[config.mk]
export PLATFORM = asap7
export DESIGN_NAME = fpu_pipe
export DESIGN_NICKNAME = d
export VERILOG_FILES = /design/src/rtl/fpu_pkg.sv /design/src/rtl/fpu_datapath.sv /design/src/rtl/fpu_pipe_chk.sv /design/src/rtl/fpu_pipe.sv
export SDC_FILE = /design/constraint.sdc
export NUM_CORES = 1
export LEC_CHECK = 0
export BUFFER_PORTS_ARGS = -buffer_cell BUFx2_ASAP7_75t_R
export CAP_MARGIN = 20
export CORE_AREA = 1.2 1.2 35.9 36.1
export CORNER = TC
export DETAILED_ROUTE_END_ITERATION = 6
export DIE_AREA = 0 0 37.1 37.3
export PLACE_DENSITY_LB_ADDON = 0.2
export SETUP_SLACK_MARGIN = 15.0
export SYNTH_ARGS = -nofsm -noshare
export SYNTH_HDL_FRONTEND = slang
export SYNTH_SLANG_ARGS = --single-unit
[constraint.sdc]
# times in ps, capacitances in fF
create_clock -name clk -period 3550 [get_ports clk]
set_input_delay 0 -clock clk [delete_from_list [all_inputs] [get_ports clk]]
set_output_delay 0 -clock clk [all_outputs]
set_load 0.5 [all_outputs]
[src/rtl/fpu_pkg.sv]
// Shared types, constants and binary16 helpers for the FP16 pipeline.
package fpu_pkg;

   typedef enum logic [2:0] {
      OP_ADD = 3'd0,
      OP_SUB = 3'd1,
      OP_MUL = 3'd2,
      OP_DIV = 3'd3,
      OP_MIN = 3'd4,
      OP_MAX = 3'd5
   } fpu_op_e;

   localparam logic [15:0] FP16_QNAN    = 16'h7E00;
   localparam logic [4:0]  FP16_EXP_MAX = 5'h1F;

   typedef struct packed {
      logic illegal;
      logic zero;
      logic inf;
      logic nan;
   } fpu_flags_t;

   function automatic logic fp16_is_nan(input logic [15:0] x);
      return (x[14:10] == FP16_EXP_MAX) && (x[9:0] != 10'h000);
   endfunction

   function automatic logic fp16_is_inf(input logic [15:0] x);
      return (x[14:10] == FP16_EXP_MAX) && (x[9:0] == 10'h000);
   endfunction

   // Subnormal operands are treated as signed zero by the arithmetic units.
   function automatic logic [15:0] fp16_ftz(input logic [15:0] x);
      return (x[14:10] == 5'h00) ? {x[15], 15'h0000} : x;
   endfunction

   // Sign-magnitude less-than; -0 and +0 compare equal.
   function automatic logic fp16_lt(input logic [15:0] a, input logic [15:0] b);
      logic lt;
      if ((a[14:0] == 15'h0000) && (b[14:0] == 15'h0000)) lt = 1'b0;
      else if (a[15] != b[15]) lt = a[15];
      else if (!a[15]) lt = (a[14:0] < b[14:0]);
      else lt = (a[14:0] > b[14:0]);
      return lt;
   endfunction

   // Round-to-nearest-even of a normalised 14-bit significand (bit 13 hidden,
   // bits 2:0 guard/round/sticky); overflow saturates to Inf, underflow to zero.
   function automatic logic [15:0] fp16_pack(input logic s, input logic signed [6:0] e,
                                             input logic [13:0] m);
      logic [11:0] mr;
      logic signed [6:0] ef;
      logic [15:0] y;
      mr = {1'b0, m[13:3]} + {11'h000, m[2] & (m[1] | m[0] | m[3])};
      ef = mr[11] ? (e + 7'sd1) : e;
      if (ef >= 7'sd31) y = {s, FP16_EXP_MAX, 10'h000};
      else if (ef <= 7'sd0) y = {s, 15'h0000};
      else y = {s, ef[4:0], mr[9:0]};
      return y;
   endfunction

endpackage

[src/rtl/fpu_datapath.sv]
// Combinational FP16 arithmetic: add/mul/div units plus min/max, opcode
// select and result-class flag decode.
module fp_add import fpu_pkg::*; (
   input  logic [15:0] a_i,
   input  logic [15:0] b_i,
   output logic [15:0] y_o
);
   logic [15:0] a_s, b_s, big_s, sml_s;
   logic [4:0]  d_s;
   logic [24:0] sh_s;
   logic [13:0] mb_s, ms_s, norm_s;
   logic [14:0] sum_s;
   logic [3:0]  lz_s;
   logic signed [6:0] e_s;

   // align the smaller operand, add or subtract magnitudes, normalise, round
   always_comb begin
      a_s   = fp16_ftz(a_i);
      b_s   = fp16_ftz(b_i);
      big_s = (a_s[14:0] >= b_s[14:0]) ? a_s : b_s;
      sml_s = (a_s[14:0] >= b_s[14:0]) ? b_s : a_s;
      d_s   = big_s[14:10] - sml_s[14:10];
      mb_s  = {1'b1, big_s[9:0], 3'b000};
      sh_s  = {1'b1, sml_s[9:0], 14'h0000} >> d_s;
      if (sml_s[14:10] == 5'h00) ms_s = 14'h0000;
      else if (d_s > 5'd24) ms_s = 14'h0001;
      else ms_s = sh_s[24:11] | {13'h0000, |sh_s[10:0]};
      sum_s = (big_s[15] == sml_s[15]) ? ({1'b0, mb_s} + {1'b0, ms_s})
                                       : ({1'b0, mb_s} - {1'b0, ms_s});
      lz_s = 4'd0;
      for (int i = 0; i < 14; i++) lz_s = sum_s[i] ? 4'(13 - i) : lz_s;
      e_s = $signed({2'b00, big_s[14:10]});
      if (sum_s[14]) begin
         norm_s = sum_s[14:1] | {13'h0000, sum_s[0]};
         e_s    = e_s + 7'sd1;
      end else begin
         norm_s = sum_s[13:0] << lz_s;
         e_s    = e_s - $signed({3'b000, lz_s});
      end
      if (fp16_is_nan(a_s) || fp16_is_nan(b_s) ||
          (fp16_is_inf(a_s) && fp16_is_inf(b_s) && (a_s[15] != b_s[15]))) y_o = FP16_QNAN;
      else if (fp16_is_inf(a_s)) y_o = a_s;
      else if (fp16_is_inf(b_s)) y_o = b_s;
      else if (big_s[14:10] == 5'h00) y_o = {a_s[15] & b_s[15], 15'h0000};
      else if (sum_s == 15'h0000) y_o = 16'h0000;
      else y_o = fp16_pack(big_s[15], e_s, norm_s);
   end
endmodule

module fp_mul import fpu_pkg::*; (
   input  logic [15:0] a_i,
   input  logic [15:0] b_i,
   output logic [15:0] y_o
);
   logic [15:0] a_s, b_s;
   logic [21:0] p_s;
   logic [13:0] m_s;
   logic signed [6:0] e_s;
   logic s_s;

   // significand product, one-bit normalise, special-case override
   always_comb begin
      a_s = fp16_ftz(a_i);
      b_s = fp16_ftz(b_i);
      s_s = a_s[15] ^ b_s[15];
      p_s = 22'({1'b1, a_s[9:0]}) * 22'({1'b1, b_s[9:0]});
      e_s = $signed({2'b00, a_s[14:10]}) + $signed({2'b00, b_s[14:10]}) - 7'sd15;
      if (p_s[21]) begin
         m_s = {p_s[21:9], |p_s[8:0]};
         e_s = e_s + 7'sd1;
      end else begin
         m_s = {p_s[20:8], |p_s[7:0]};
      end
      if (fp16_is_nan(a_s) || fp16_is_nan(b_s) ||
          (fp16_is_inf(a_s) && (b_s[14:0] == 15'h0000)) ||
          (fp16_is_inf(b_s) && (a_s[14:0] == 15'h0000))) y_o = FP16_QNAN;
      else if (fp16_is_inf(a_s) || fp16_is_inf(b_s)) y_o = {s_s, FP16_EXP_MAX, 10'h000};
      else if ((a_s[14:0] == 15'h0000) || (b_s[14:0] == 15'h0000)) y_o = {s_s, 15'h0000};
      else y_o = fp16_pack(s_s, e_s, m_s);
   end
endmodule

module fp_div import fpu_pkg::*; (
   input  logic [15:0] a_i,
   input  logic [15:0] b_i,
   output logic [15:0] y_o
);
   logic [15:0] a_s, b_s;
   logic [24:0] num_s, den_s;
   logic [14:0] q_s;
   logic [10:0] r_s;
   logic [13:0] m_s;
   logic signed [6:0] e_s;
   logic s_s;

   // long division of significands with remainder folded into sticky
   always_comb begin
      a_s   = fp16_ftz(a_i);
      b_s   = fp16_ftz(b_i);
      s_s   = a_s[15] ^ b_s[15];
      num_s = {1'b1, a_s[9:0], 14'h0000};
      den_s = {14'h0000, 1'b1, b_s[9:0]};
      q_s   = 15'(num_s / den_s);
      r_s   = 11'(num_s % den_s);
      e_s   = $signed({2'b00, a_s[14:10]}) - $signed({2'b00, b_s[14:10]}) + 7'sd15;
      if (q_s[14]) begin
         m_s = {q_s[14:2], (|q_s[1:0]) | (r_s != 11'h000)};
      end else begin
         m_s = {q_s[13:1], q_s[0] | (r_s != 11'h000)};
         e_s = e_s - 7'sd1;
      end
      if (fp16_is_nan(a_s) || fp16_is_nan(b_s) ||
          (fp16_is_inf(a_s) && fp16_is_inf(b_s)) ||
          ((a_s[14:0] == 15'h0000) && (b_s[14:0] == 15'h0000))) y_o = FP16_QNAN;
      else if (fp16_is_inf(a_s) || (b_s[14:0] == 15'h0000)) y_o = {s_s, FP16_EXP_MAX, 10'h000};
      else if ((a_s[14:0] == 15'h0000) || fp16_is_inf(b_s)) y_o = {s_s, 15'h0000};
      else y_o = fp16_pack(s_s, e_s, m_s);
   end
endmodule

module fpu_datapath import fpu_pkg::*; (
   input  logic [15:0] op_a_i,
   input  logic [15:0] op_b_i,
   input  logic [2:0]  op_i,
   output logic [15:0] res_o,
   output fpu_flags_t  flags_o
);
   fpu_op_e     op_s;
   logic [15:0] b_add_s, add_s, mul_s, div_s, min_s, max_s;
   logic        nan_in_s;

   assign op_s    = fpu_op_e'(op_i);
   assign b_add_s = (op_s == OP_SUB) ? {~op_b_i[15], op_b_i[14:0]} : op_b_i;

   fp_add u_add (.a_i(op_a_i), .b_i(b_add_s), .y_o(add_s));
   fp_mul u_mul (.a_i(op_a_i), .b_i(op_b_i),  .y_o(mul_s));
   fp_div u_div (.a_i(op_a_i), .b_i(op_b_i),  .y_o(div_s));

   // min/max compare, opcode select and flag decode of the selected result
   always_comb begin
      nan_in_s = fp16_is_nan(op_a_i) || fp16_is_nan(op_b_i);
      min_s    = nan_in_s ? FP16_QNAN : (fp16_lt(op_b_i, op_a_i) ? op_b_i : op_a_i);
      max_s    = nan_in_s ? FP16_QNAN : (fp16_lt(op_a_i, op_b_i) ? op_b_i : op_a_i);
      case (op_s)
         OP_ADD, OP_SUB: res_o = add_s;
         OP_MUL:         res_o = mul_s;
         OP_DIV:         res_o = div_s;
         OP_MIN:         res_o = min_s;
         OP_MAX:         res_o = max_s;
         default:        res_o = 16'h0000;
      endcase
      flags_o.nan     = fp16_is_nan(res_o);
      flags_o.inf     = fp16_is_inf(res_o);
      flags_o.zero    = (res_o[14:0] == 15'h0000);
      flags_o.illegal = (op_i > 3'd5);
   end
endmodule

[src/rtl/fpu_pipe_chk.sv]
// Occupancy counter cross-check against the stage valid bits.
module fpu_pipe_chk #(
   parameter int DEPTH = 3,
   parameter int CNT_W = 2
) (
   input logic             clk_i,
   input logic             reset_i,
   input logic [DEPTH-1:0] valid_i,
   input logic [CNT_W-1:0] occ_i
);
   // the registered counter must always equal the number of valid stages
   always @(posedge clk_i) begin
      assert (!reset_i || ($countones(valid_i) == int'(occ_i)));
   end
endmodule

[src/rtl/fpu_pipe.sv]
// Elastic FP16 pipeline: DEPTH register stages with a combinational ready
// chain, bubble collapsing, tags, result flags and an occupancy counter.
module fpu_pipe import fpu_pkg::*; #(
   parameter int DEPTH = 3,
   parameter int TAG_W = 2,
   parameter int CNT_W = $clog2(DEPTH + 1)
) (
   input  logic             clk,
   input  logic             reset,
   input  logic             in_valid,
   output logic             in_ready,
   input  logic [15:0]      opA,
   input  logic [15:0]      opB,
   input  logic [2:0]       op,
   input  logic [TAG_W-1:0] tag_i,
   output logic             out_valid,
   input  logic             out_ready,
   output logic [15:0]      result,
   output logic [TAG_W-1:0] tag_o,
   output logic [3:0]       flags_o,
   output logic [CNT_W-1:0] occupancy_o,
   output logic             empty_o
);
   typedef struct packed {
      logic [15:0]      res;
      logic [TAG_W-1:0] tag;
      fpu_flags_t       flags;
   } stage_t;

   logic [DEPTH:1]   valid_q, valid_d, adv_s;
   stage_t           data_q [1:DEPTH];
   stage_t           data_d [1:DEPTH];
   stage_t           st0_s;
   logic [15:0]      dp_res_s;
   fpu_flags_t       dp_flags_s;
   logic [CNT_W-1:0] occ_q, occ_d;
   logic             empty_q, empty_d, accept_s, drain_s;

   fpu_datapath u_dp (.op_a_i(opA), .op_b_i(opB), .op_i(op), .res_o(dp_res_s), .flags_o(dp_flags_s));

   assign st0_s    = '{res: dp_res_s, tag: tag_i, flags: dp_flags_s};
   assign in_ready = adv_s[1] & reset;
   assign accept_s = in_valid & in_ready;
   assign drain_s  = valid_q[DEPTH] & out_ready;

   // ready chain: a stage may take new data if it is empty or its successor moves
   always_comb begin
      adv_s        = '0;
      adv_s[DEPTH] = !valid_q[DEPTH] | out_ready;
      for (int k = DEPTH - 1; k >= 1; k--) adv_s[k] = !valid_q[k] | adv_s[k + 1];
   end

   // next state for stage valids/payloads, occupancy and empty
   always_comb begin
      valid_d[1] = adv_s[1] ? accept_s : valid_q[1];
      data_d[1]  = (adv_s[1] & accept_s) ? st0_s : data_q[1];
      for (int k = 2; k <= DEPTH; k++) begin
         valid_d[k] = adv_s[k] ? valid_q[k - 1] : valid_q[k];
         data_d[k]  = (adv_s[k] & valid_q[k - 1]) ? data_q[k - 1] : data_q[k];
      end
      case ({accept_s, drain_s})
         2'b10:   occ_d = occ_q + CNT_W'(1);
         2'b01:   occ_d = occ_q - CNT_W'(1);
         default: occ_d = occ_q;
      endcase
      empty_d = (occ_d == '0);
   end

   // pipeline and counter registers with synchronous active-low reset
   always_ff @(posedge clk) begin
      if (!reset) begin
         valid_q <= '0;
         for (int k = 1; k <= DEPTH; k++) data_q[k] <= '0;
         occ_q   <= '0;
         empty_q <= 1'b1;
      end else begin
         valid_q <= valid_d;
         data_q  <= data_d;
         occ_q   <= occ_d;
         empty_q <= empty_d;
      end
   end

   assign out_valid   = valid_q[DEPTH];
   assign result      = data_q[DEPTH].res;
   assign tag_o       = data_q[DEPTH].tag;
   assign flags_o     = data_q[DEPTH].flags;
   assign occupancy_o = occ_q;
   assign empty_o     = empty_q;

   fpu_pipe_chk #(.DEPTH(DEPTH), .CNT_W(CNT_W)) u_chk (
      .clk_i(clk), .reset_i(reset), .valid_i(valid_q), .occ_i(occ_q)
   );
endmodule

# Word-level counts from Yosys, hierarchy flattened
# Cells that the tools add are included.
# totals
register_bits	72
in_bits	41
out_inout_bits	27
wordCells	224
# classes
addsub	19
n_mul	1
div_mod_pow	2
magnitude_cmp	13
n_eq_ne	17
shift	2
n_mux	61
n_bitwise	25
reduce_logical	61
# ops
op	count
16-bit 2-to-1 mux	14
15-bit 2-to-1 mux	14
15-bit logical NOT	6
16-bit one-hot mux with 5 select lines	1
14-bit 2-to-1 mux	5
10-bit nonzero test	6
4-bit 2-to-1 mux	14
7-bit 2-to-1 mux	6
10-bit logical NOT	4
11-bit by 1-bit adder with 12-bit output	3
5-bit == test, second input constant	6
15-bit > comparator	2
15-bit < comparator	2
7-bit by 2-bit adder with 7-bit output, second input constant	4
14-bit by 1-bit OR with 14-bit output	2
25-bit by 11-bit divider with 25-bit output	1
5-bit logical NOT	5
25-bit by 11-bit modulo with 25-bit output	1
25-bit by 5-bit right shift with 25-bit output	1
11-bit by 11-bit multiplier with 22-bit output	1
7-bit by 6-bit greater-or-equal comparator with 1-bit output, second input constant	3
7-bit by 1-bit <= comparator with 1-bit output, second input constant	3
1-bit logical AND	17
14-bit by 14-bit adder with 15-bit output	1
other kinds (37)	79

# Depth between registers and ports, before layout
# Gate-level depths: netlist of run 1.
# logic_depth
depth_word	46
ltp_mapped	138
ltp_nobuf	108

# Hierarchy
# Synthesis of run 1 repeated with hierarchy kept, for this count alone.
# hier_totals
cells_unflattened	4723
area_unflattened_um2	527.621
# modules_own_cells
module	instances	cells_per_inst	area_each_um2	seq_area_each_um2
fp_div	1	2413	273.317	0.000
fp_add	1	895	98.007	0.000
fp_mul	1	772	83.208	0.000
fpu_pipe	1	354	44.163	20.995
fpu_datapath	1	289	28.927	0.000

# Worst setup path after synthesis of run 1
# No wires, ideal clock.
# synth_path
path_type	in2reg
start	input opA[14]
end	register data_q[46] (netlist bit)
setup_time_ps	20.2
t_arrival_ps	4016.7
required_ps	3529.8
path_slack_ps	-486.9
stages	129
path_buffers	22
path_cell_list	BUFx6f -> OR5x1 -> BUFx4f -> BUFx6f -> BUFx4f -> NAND2x1 -> INVx1 -> BUFx2 -> FAx1 -> OR2x2 -> NAND3x2 -> AO31x2 -> BUFx4f -> AND2x2 -> XNOR2x2 -> FAx1 -> AND3x1 -> AOI221x1 -> (+93 left out) -> OA21x2 -> BUFx4f -> AOI21x1 -> XNOR2x2 -> AO32x1 -> INVx1 -> AND5x1 -> AO221x1 -> BUFx6f -> BUFx6f -> AND3x2 -> AND2x2 -> XNOR2x2 -> OA211x2 -> AOI221x1 -> AND5x2 -> AND5x1 -> OA211x2
# synth_via
elab_chain_cells	43
elab_cells_between_ends	143
cone_classes	add/sub: 17; mul: 1; div: 2; order compare: 12; eq/ne: 3; shift: 2; mux: 57; bitwise: 13; reduce/logical: 36
# synth_rtl
element	line	source
start, declared	fpu_pipe.sv:12	input logic [15:0] opA,
parallel branches: the longest is 41 deep, another holds 25-bit by 11-bit modulo with 25-bit output	--	
16-bit one-hot mux with 5 select lines (*)	fpu_datapath.sv:144	case (op_s)
15-bit logical NOT (*)	fpu_datapath.sv:154	flags_o.zero = (res_o[14:0] == 15'h0000);
end signal, assigned	fpu_pipe.sv:78	data_q <= data_d;
end, declared	fpu_pipe.sv:31	stage_t data_q [1:DEPTH];
# Mark *: on every way between the ends.
# A chain may end at the register's enable or synchronous reset.

# Final worst setup path of run 1
# layout_path
start	input opB[13]
end	register data_q[46] (netlist bit)
# layout_via
elab_chain_cells	44
elab_cells_between_ends	151
cone_classes	add/sub: 17; mul: 1; div: 2; order compare: 12; eq/ne: 4; shift: 2; mux: 59; bitwise: 13; reduce/logical: 41
# layout_rtl
element	line	source
start, declared	fpu_pipe.sv:13	input logic [15:0] opB,
parallel branches: the longest is 42 deep, another holds 25-bit by 11-bit modulo with 25-bit output	--	
16-bit one-hot mux with 5 select lines (*)	fpu_datapath.sv:144	
15-bit logical NOT (*)	fpu_datapath.sv:154	
# Marked as above.

==> key figures, run 1 <==
Setup path
  – Slowest cell on crit path: OR5x1
  – Worst setup SP type: input port
  – Worst endpoint required time: 3589 ps
  – Worst R2R Path Depth: 9
  – Reg-to-Reg Start: valid_q[2]$_SDFFE_PN0P_
  – Top delay family on crit path: compound AO/OA/AOI/OAI gates
  – Critical path fanouts, max: 8
  – Slowest stage delay, CP: 61 ps
  – Crit path kind: in -> reg
  – CP startpoint: opB[13]
  – Critical Path Sink Type: flop
  – Worst setup endpoint: data_q[46]$_SDFFE_PN0P_
  – Arrival @ worst endpoint: 3540 ps
  – Worst path depth: 118
  – CP bufs+invs: 14
  – Terminus of the critical flop-to-flop path: empty_o$_SDFF_PN1_
  – Reg2reg setup slack: 3150 ps

Clock tree
  – Clock transition at the registers of the reported paths: 16 ps
  – Clock latency on the worst-skew pair: 53 ps
  – Deepest clock path buffer count: 2
  – CTS tree: done
  – Clk sinks: 72
  – Cts bufs inserted: 9
  – Root buf cell: BUFx8
  – H-tree depth: 3

Global routing
  – First-pass GRT wire length: 20.0 mm
  – Grt ovf: 0
  – Largest net degree at the start of global routing: 73
  – All-Layer GR Usage: 0.113
  – Number of global-route vias before repair: 35400

Detailed routing
  – # DRC: 0
  – WL M4: 1.31 mm
  – DR pass1 iterations: 5
  – Post-Route WL: 13.7 mm
  – DRT iter0 DRCs: 873
  – Vias: 41200
  – DR WL/cell: 2.74 µm
  – Vias/cell: 8.22
  – WL M3: 6.92 mm
  – Routed Antenna Nets: 0
  – DRT M2 WL: 5.29 mm

Timing
  – Least-Margin Pin Slew: 247 ps
  – Worst rel slew slack: 0.229
  – Crit share post-route: 0.986
  – Hold WS: 2.59 ps
  – Worst-case clock skew: 3.26 ps
  – RSZ-0062 raised after global routing: true
  – Setup violators final: 0
  – Max Slew Vio Count: 0
  – Fmax: 286 MHz
  – Final Hold Fails: 0
  – Tmin final: 3501 ps

Floorplan
  – Die W: 37.1 µm
  – Die height: 37.3 µm
  – Initial Util: 0.379
  – Die Area: 1380 µm²
  – Core area: 1200 µm²
  – Cell Rows: 128
  – Ports: 68

Run status
  – Status: complete, no violations

Placed design
  – DPL Wire Length: 10.9 mm
  – GPL Wtd Cong: 0.620
  – PortBufs: 67

Synth
  – Post-Syn Area: 454 µm²
  – Synth Register Bits: 72
  – Syn Nets: 4167
  – Synth unique cells: 65
  – Synth Instances: 4035
  – Sequential share of the synthesized area: 0.0463
  – Mapped Avg Cell Area: 0.112 µm²
  – Yosys warns: 1
  – Synth async-reset ratio: 0
  – Main flop type after synthesis: DFFHQNx1

Cells and area
  – Nets: 4812
  – Share of cells above drive strength 1: 0.513
  – ANT cells: 0
  – Synth-to-Final Area Change: 15.6%

Job
  – Max_cap viols: 0

Worst hold path
  – Worst min path class: in -> reg
-- Yosys cell counts (21+ instances only) --
cell type	count	area [µm²]
BUFx3	21	1.84
OA21x2	184	18.8
OR5x1	26	3.03
AOI21x1	110	12.8
OR2x2	85	7.44
NAND2x1	271	23.7
BUFx4f	43	5.02
AO31x2	27	6.30
XOR2x2	73	11.7
OA31x2	29	6.34
AO21x1	338	29.6
OAI21x1	79	9.21
OR3x1	145	12.7
AND3x1	180	15.7
AOI211x1	40	7.00
AO221x1	75	10.9
BUFx6f	52	7.58
MAJx2	104	13.6
AND5x1	34	3.97
AND2x2	312	27.3
AOI221x1	38	7.76
NAND3x1	37	5.93
OA211x2	164	19.1
DFFHQNx1	72	21.0
AO22x1	42	5.51
AO32x1	51	5.95
XNOR2x2	319	51.2
BUFx2	162	11.8
NOR3x1	27	4.33
INVx1	371	16.2
OR4x1	39	3.98
NOR2x1	142	12.4
AO211x2	22	5.13
AND4x1	59	6.02
FAx1	91	18.6
AO21x2	24	2.45
-- metal layers --
| layer | GRT usage | vias up |
|---|---|---|
| M5 | 0.00863 | 4 |
| M6 | 0 | 2 |
| M7 | 0 | - |
| M1 | - | 15500 |
| M3 | 0.244 | 2368 |
| M2 | 0.270 | 23100 |
| M4 | 0.0152 | 147 |
-- layout make-up --
cell class | instances | area, µm²
Clock buffer | 14 | 2.84
Clock inverter | 2 | 0.146
Fill cell | 6397 | 672
Inverter | 375 | 16.7
Multi-Input combinational cell | 3301 | 391
Sequential cell | 72 | 21.0
Tap cell | 321 | 9.36
Timing Repair Buffer | 921 | 83.7
-- cells by family (layout without fill, tap and decap cells) --
| family | after synthesis | after routing | share of synthesized area |
|---|---|---|---|
| AND/OR/NAND/NOR | 1413 | 1413 | 0.297 |
| flip-flops | 72 | 72 | 0.0463 |
| adder cells (fa/ha/maj) | 196 | 196 | 0.0714 |
| XOR/XNOR | 397 | 397 | 0.141 |
| buffers and inverters | 664 | 1312 | 0.0980 |
| AO/OA/AOI/OAI | 1293 | 1295 | 0.347 |
-- sequential cells by signal, summed over array words and instances (netlist names) --
signal / count
occupancy_o: 2
data_q: 44
valid_q: 3
tag_o: 2
empty_o: 1
result: 16
flags_o: 4
-- per-stage QoR --
stage                     utilization  TNS, ps  std cells  worst slack [ps]  cell area [µm²]
after floorplan                     -    -4137       4035              -298              456
after global placement          0.428    -3.33       4913             -3.33              512
after detailed placement        0.428    -78.0       4913             -28.1              512
after CTS                       0.431        0       4939              24.2              515
after global routing            0.438     -162       5006             -35.5              524
final                           0.438        0       5006              49.1              524
-- worst reg2reg max path: cells and delay by family, from the launching register on --
kind | cells | stage delay (ps)
AND/OR/NAND/NOR | 7 | 220
flip-flops | 1 | 116
XOR/XNOR | 1 | 34
AO/OA/AOI/OAI | 1 | 18
-- layout by cell type (no fill, tap or decap), types with 110 or more instances in the layout --
cell type,n
BUFx3,783
INVx1,369
AO21x1,333
XNOR2x2,319
AND2x2,307
NAND2x1,264
OA21x2,184
AND3x1,179
OA211x2,164
OR3x1,145
NOR2x1,139
AOI21x1,110
-- worst min path at each step --
stage          depth (start not counted)  slack (ps)                       to     start
3_5_place_dp                           2          26  data_q[49]$_SDFFE_PN0P_  tag_i[1]
4_1_cts                                4           2  data_q[49]$_SDFFE_PN0P_  tag_i[1]
2_1_floorplan                          1           8  data_q[48]$_SDFFE_PN0P_  tag_i[0]
6_report                               4           3  data_q[48]$_SDFFE_PN0P_  tag_i[0]
3_3_place_gp                           2          26  data_q[49]$_SDFFE_PN0P_  tag_i[1]
5_1_grt                                4           2  data_q[49]$_SDFFE_PN0P_  tag_i[1]
-- what timing repair did --
action                                  4_1_cts  5_1_grt
hold endpoints to repair                      6        0
setup buffers                                 0       62
resized for setup                             0       68
endpoints found under the setup margin        0       18
hold buffers                                 10        0
Power of run 1 is left out: the tool's default activity adds up to more than one toggle a clock period on the data nets, which glitch-free logic cannot reach.
==> run 2: changes to the inputs <==
- CTS_BUF_LIST: default -> BUFx16f_ASAP7_75t_R
- CTS_CLUSTER_DIAMETER: default -> 8
==> key figures, run 2 (synthesis gave the netlist of run 1 again) <==
Detailed routing
  – Post-Route WL: 13.7 mm
  – Vias/cell: 8.22
  – # DRC: 0
  – DR WL/cell: 2.74 µm
  – WL M4: 1.29 mm
  – Vias: 41100
  – DRT M2 WL: 5.32 mm
  – Routed Antenna Nets: 0
  – WL M3: 6.91 mm
  – DR pass1 iterations: 5
  – DRT iter0 DRCs: 852

Placed design
  – GPL Wtd Cong: 0.620
  – Placed Cells: 4913
  – DPL Wire Length: 10.9 mm
  – Worst slack, placed: -28.1 ps
  – PortBufs: 67

Cells and area
  – Number of flip-flops under the largest register name: 44
  – Synth-to-Final Area Change: 15.7%
  – Area of the multi-input gates: 391 µm²
  – Most common cell after layout, fill and taps aside: BUFx3
  – Non-Filler Instances: 5001
  – Most frequent cells in the layout: BUFx3, INVx1, AO21x1
  – ANT cells: 0
  – Register area: 21.0 µm²
  – Finished Core Util: 0.439
  – Fillers: 6399
  – Share of cells above drive strength 1: 0.512
  – Reg with most FFs: data_q
  – Nets: 4807

Setup path
  – Critical path fanouts, max: 8
  – Arrival @ worst endpoint: 3541 ps
  – Reg-to-Reg Start: valid_q[2]$_SDFFE_PN0P_
  – Critical Path Sink Type: flop
  – Crit path kind: in -> reg
  – Worst R2R Path Depth: 9
  – Terminus of the critical flop-to-flop path: empty_o$_SDFF_PN1_
  – Worst setup SP type: input port
  – Reg2reg setup slack: 3150 ps
  – Slowest cell on crit path: OR5x1
  – Worst endpoint required time: 3580 ps
  – Slowest stage delay, CP: 61 ps

Timing
  – Worst-case clock skew: 4.24 ps
  – Max Slew Vio Count: 0
  – Hold WS: 3.90 ps
  – Setup WS post-layout: 39.3 ps
  – Fmax: 285 MHz
  – Setup violators final: 0
  – Least-Margin Pin Slew: 250 ps
  – Tmin final: 3511 ps
  – Crit share post-route: 0.989
  – Worst rel slew slack: 0.219
  – Final Hold Fails: 0
  – RSZ-0062 raised after global routing: true

Floorplan
  – Core area: 1200 µm²
  – Die height: 37.3 µm
  – Die W: 37.1 µm
  – Initial Util: 0.379
  – Cell Rows: 128
  – Ports: 68
  – Die Area: 1380 µm²

Clock tree
  – Clock latency on the worst-skew pair: 48 ps
  – Clock transition at the registers of the reported paths: 11 ps
  – CTS tree: done
  – Cts bufs inserted: 9
  – Deepest clock path buffer count: 2
  – Root buf cell: BUFx16f
  – Clk sinks: 72
  – H-tree depth: 3

Global routing
  – All-Layer GR Usage: 0.113
  – Grt ovf: 0
  – Number of global-route vias before repair: 35400
  – Largest net degree at the start of global routing: 73
  – First-pass GRT wire length: 20.0 mm

Run status
  – Status: complete, no violations

Worst hold path
  – Hold_sp: in_valid
  – WHS Endpoint: data_q[65]$_SDFFE_PN0P_
  – Worst min path class: in -> reg
  – Hold-critical path depth: 3

Job
  – Max_cap viols: 0
run 2: cell count changes in the layout (fill, tap and decap cells not counted), sizes merged:
cell / before / now
BUF: 935 / 927
INV: 377 / 380
run 2: final cells by class:
cell class / instances / share of cell area
clock buffers: 11 / 0.00672
clock inverters: 5 / 0.000583
inverters: 375 / 0.0318
multi-input cells: 3301 / 0.744
flip-flops and latches: 72 / 0.0400
well taps: 321 / 0.0178
repair buffers: 916 / 0.159
run 2: repair_timing:
action                                 in CTS  in global routing
hold buffers                                6                  0
setup buffers                               0                 62
endpoints found under the hold margin       5                  0
setup endpoints to repair                   0                 18
gates resized for setup                     0                 68
run 2: worst max path at each step:
stage	start	to	slack, ps
floorplan	opB[13]	data_q[46]$_SDFFE_PN0P_	-298
global placement	opB[14]	data_q[46]$_SDFFE_PN0P_	-3
detailed placement	opB[14]	data_q[46]$_SDFFE_PN0P_	-28
CTS	opB[14]	data_q[46]$_SDFFE_PN0P_	15
global route	opB[13]	data_q[46]$_SDFFE_PN0P_	-44
finish	opB[10]	data_q[46]$_SDFFE_PN0P_	39
run 2: through the flow:
step | cell area [µm²] | setup TNS, ps
finish | 525 | 0
global route | 525 | -252
CTS | 516 | 0
detailed placement | 512 | -78.0
global placement | 512 | -3.33
floorplan | 456 | -4137
run 2: worst max-delay path, delay by kind of cell:
kind | cells | cell delay, ps
XOR/XNOR | 7 | 251
adder cells (fa/ha/maj) | 8 | 252
AO/OA/AOI/OAI | 54 | 1568
buffers and inverters | 14 | 276
AND/OR/NAND/NOR | 35 | 1162
run 2: per-layer routing:
layer	GRT usage	up-vias	share of wire
M1	-	15500	-
M2	0.271	23100	0.39
M3	0.244	2306	0.50
M4	0.0149	149	0.094
M5	0.00898	4	0.012
M6	0	0	0.000073
M7	0	-	0
Power of run 2 is left out for the same reason.
==> run 3: changes to the inputs <==
- GPL_TIMING_DRIVEN: default -> 0
==> key figures, run 3 (synthesis gave the netlist of run 1 again) <==
Setup path
  – Worst path most repeated cell: BUFx6f
  – Slowest stage delay, CP: 59 ps
  – Worst endpoint required time: 3581 ps
  – Arrival @ worst endpoint: 3778 ps
  – CP bufs+invs: 31
  – Worst setup SP type: input port
  – Crit path kind: in -> reg
  – Top delay family on crit path: compound AO/OA/AOI/OAI gates
  – Critical Path Sink Type: flop
  – Critical path fanouts, max: 10
  – Slowest cell on crit path: OR5x1

Floorplan
  – Core area: 1200 µm²
  – Cell Rows: 128
  – Initial Util: 0.379
  – Die W: 37.1 µm
  – Die Area: 1380 µm²
  – Ports: 68
  – Die height: 37.3 µm

Timing
  – Max Slew Vio Count: 0
  – Setup WS post-layout: -197 ps
  – Final Hold Fails: 0
  – Crit share post-route: 1.06
  – Setup violators final: 18
  – Worst rel slew slack: 0.501
  – Worst-case clock skew: 3.38 ps
  – Fmax: 267 MHz
  – Tmin final: 3747 ps
  – RSZ-0062 raised after global routing: true
  – Least-Margin Pin Slew: 160 ps

Cells and area
  – Register area: 21.0 µm²
  – Post-route cell area: 497 µm²
  – Reg with most FFs: data_q
  – Fillers: 6362
  – Area of the multi-input gates: 391 µm²
  – ANT cells: 0
  – Finished Core Util: 0.415
  – Number of flip-flops under the largest register name: 44
  – Synth-to-Final Area Change: 9.52%
  – Share of cells above drive strength 1: 0.475
  – Most common cell after layout, fill and taps aside: INVx1
  – Nets: 4451
  – Most frequent cells in the layout: INVx1, AO21x1, XNOR2x2

Run status
  – Status: finished, violations left
  – Failing checks: negative setup slack

Global routing
  – Grt ovf: 0
  – Largest net degree at the start of global routing: 14
  – First-pass GRT wire length: 20.2 mm
  – All-Layer GR Usage: 0.115
  – Number of global-route vias before repair: 34000

Job
  – Max_cap viols: 0

Clock tree
  – Root buf cell: BUFx16f
  – CTS tree: done
  – Clock transition at the registers of the reported paths: 10 ps
  – Clock latency on the worst-skew pair: 47 ps
  – Cts bufs inserted: 9
  – Clk sinks: 72
  – H-tree depth: 3
  – Deepest clock path buffer count: 2

Placed design
  – DPL Wire Length: 11.1 mm
  – Post-place instance area: 469 µm²
  – PortBufs: 50
  – GPL Wtd Cong: 0.621

Detailed routing
  – WL M4: 1.26 mm
  – DRT M2 WL: 5.42 mm
  – Vias/cell: 8.51
  – Post-Route WL: 13.9 mm
  – DR pass1 iterations: 4
  – Routed Antenna Nets: 0
  – WL M3: 6.96 mm
  – # DRC: 0
  – Vias: 39500
  – DRT iter0 DRCs: 810
  – DR WL/cell: 2.98 µm

Worst hold path
  – Worst min path class: in -> reg
-- run 3: changes by cell type in the layout (fill, tap and decap cells not counted), moves of 4 or more --
cell and change:
BUFx3 -569, BUFx2 +135, BUFx6f +31, BUFx4f +28, BUFx12f +12, BUFx4 +6
NAND2x1 -4, NAND2x2 +4
-- run 3: area by class of cell --
cell class,count,area share
multi-input combinational,3299,0.787
clock inverter,6,0.000793
inverter,375,0.0336
clock buffer,10,0.00646
buffer,289,0.0617
sequential,72,0.0423
tap,321,0.0188
timing repair buffer,273,0.0498
-- run 3: per-layer routing --
| layer | track usage | up-vias | part of all wire |
|---|---|---|---|
| M6 | 0 | 0 | 0.0010 |
| M7 | 0 | - | 0 |
| M4 | 0.0244 | 177 | 0.091 |
| M3 | 0.246 | 2283 | 0.50 |
| M1 | - | 14800 | - |
| M2 | 0.269 | 22300 | 0.39 |
| M5 | 0.0108 | 7 | 0.015 |
-- run 3: per-stage QoR --
step / std cells / hold WS, ps / worst slack, ps / TNS, ps
after floorplan: 4035 / 8.20 / -298 / -4137
after global placement: 4406 / 26.4 / -730 / -11717
after detailed placement: 4406 / 26.7 / -720 / -11549
after CTS: 4597 / 4.71 / -208 / -3003
after global routing: 4645 / 6.11 / -286 / -4423
final: 4645 / 6.07 / -197 / -2787
-- run 3: worst paths after layout --
| check | startpoint | to | slack (ps) | cells after the start |
|---|---|---|---|---|
| worst max-delay path | opB[10] | data_q[46]$_SDFFE_PN0P_ | -197 | 132 |
| worst min-delay path | in_valid | data_q[65]$_SDFFE_PN0P_ | 6 | 3 |
| worst max register to register | valid_q[2]$_SDFFE_PN0P_ | empty_o$_SDFF_PN1_ | 3205 | 9 |
| worst min register to register | data_q[52]$_SDFFE_PN0P_ | data_q[52]$_SDFFE_PN0P_ | 54 | 1 |
-- run 3: worst register-to-register path, stage by stage, from the launching register on --
cell	delay [ps]
DFFHQNx1	69
OR3x1	45
NOR2x1	19
NOR2x1	27
NAND2x1	51
AND3x1	37
AO21x1	18
XNOR2x2	35
AND2x2	21
NOR2x1	10
-- run 3: what timing repair did --
action,4_1_cts,5_1_grt
setup endpoints to repair,18,18
resized for setup,61,21
gates cloned,3,0
hold endpoints to repair,5,0
hold buffers,7,0
pin swaps,134,96
setup buffers,165,48
Power of run 3 is left out for the same reason.
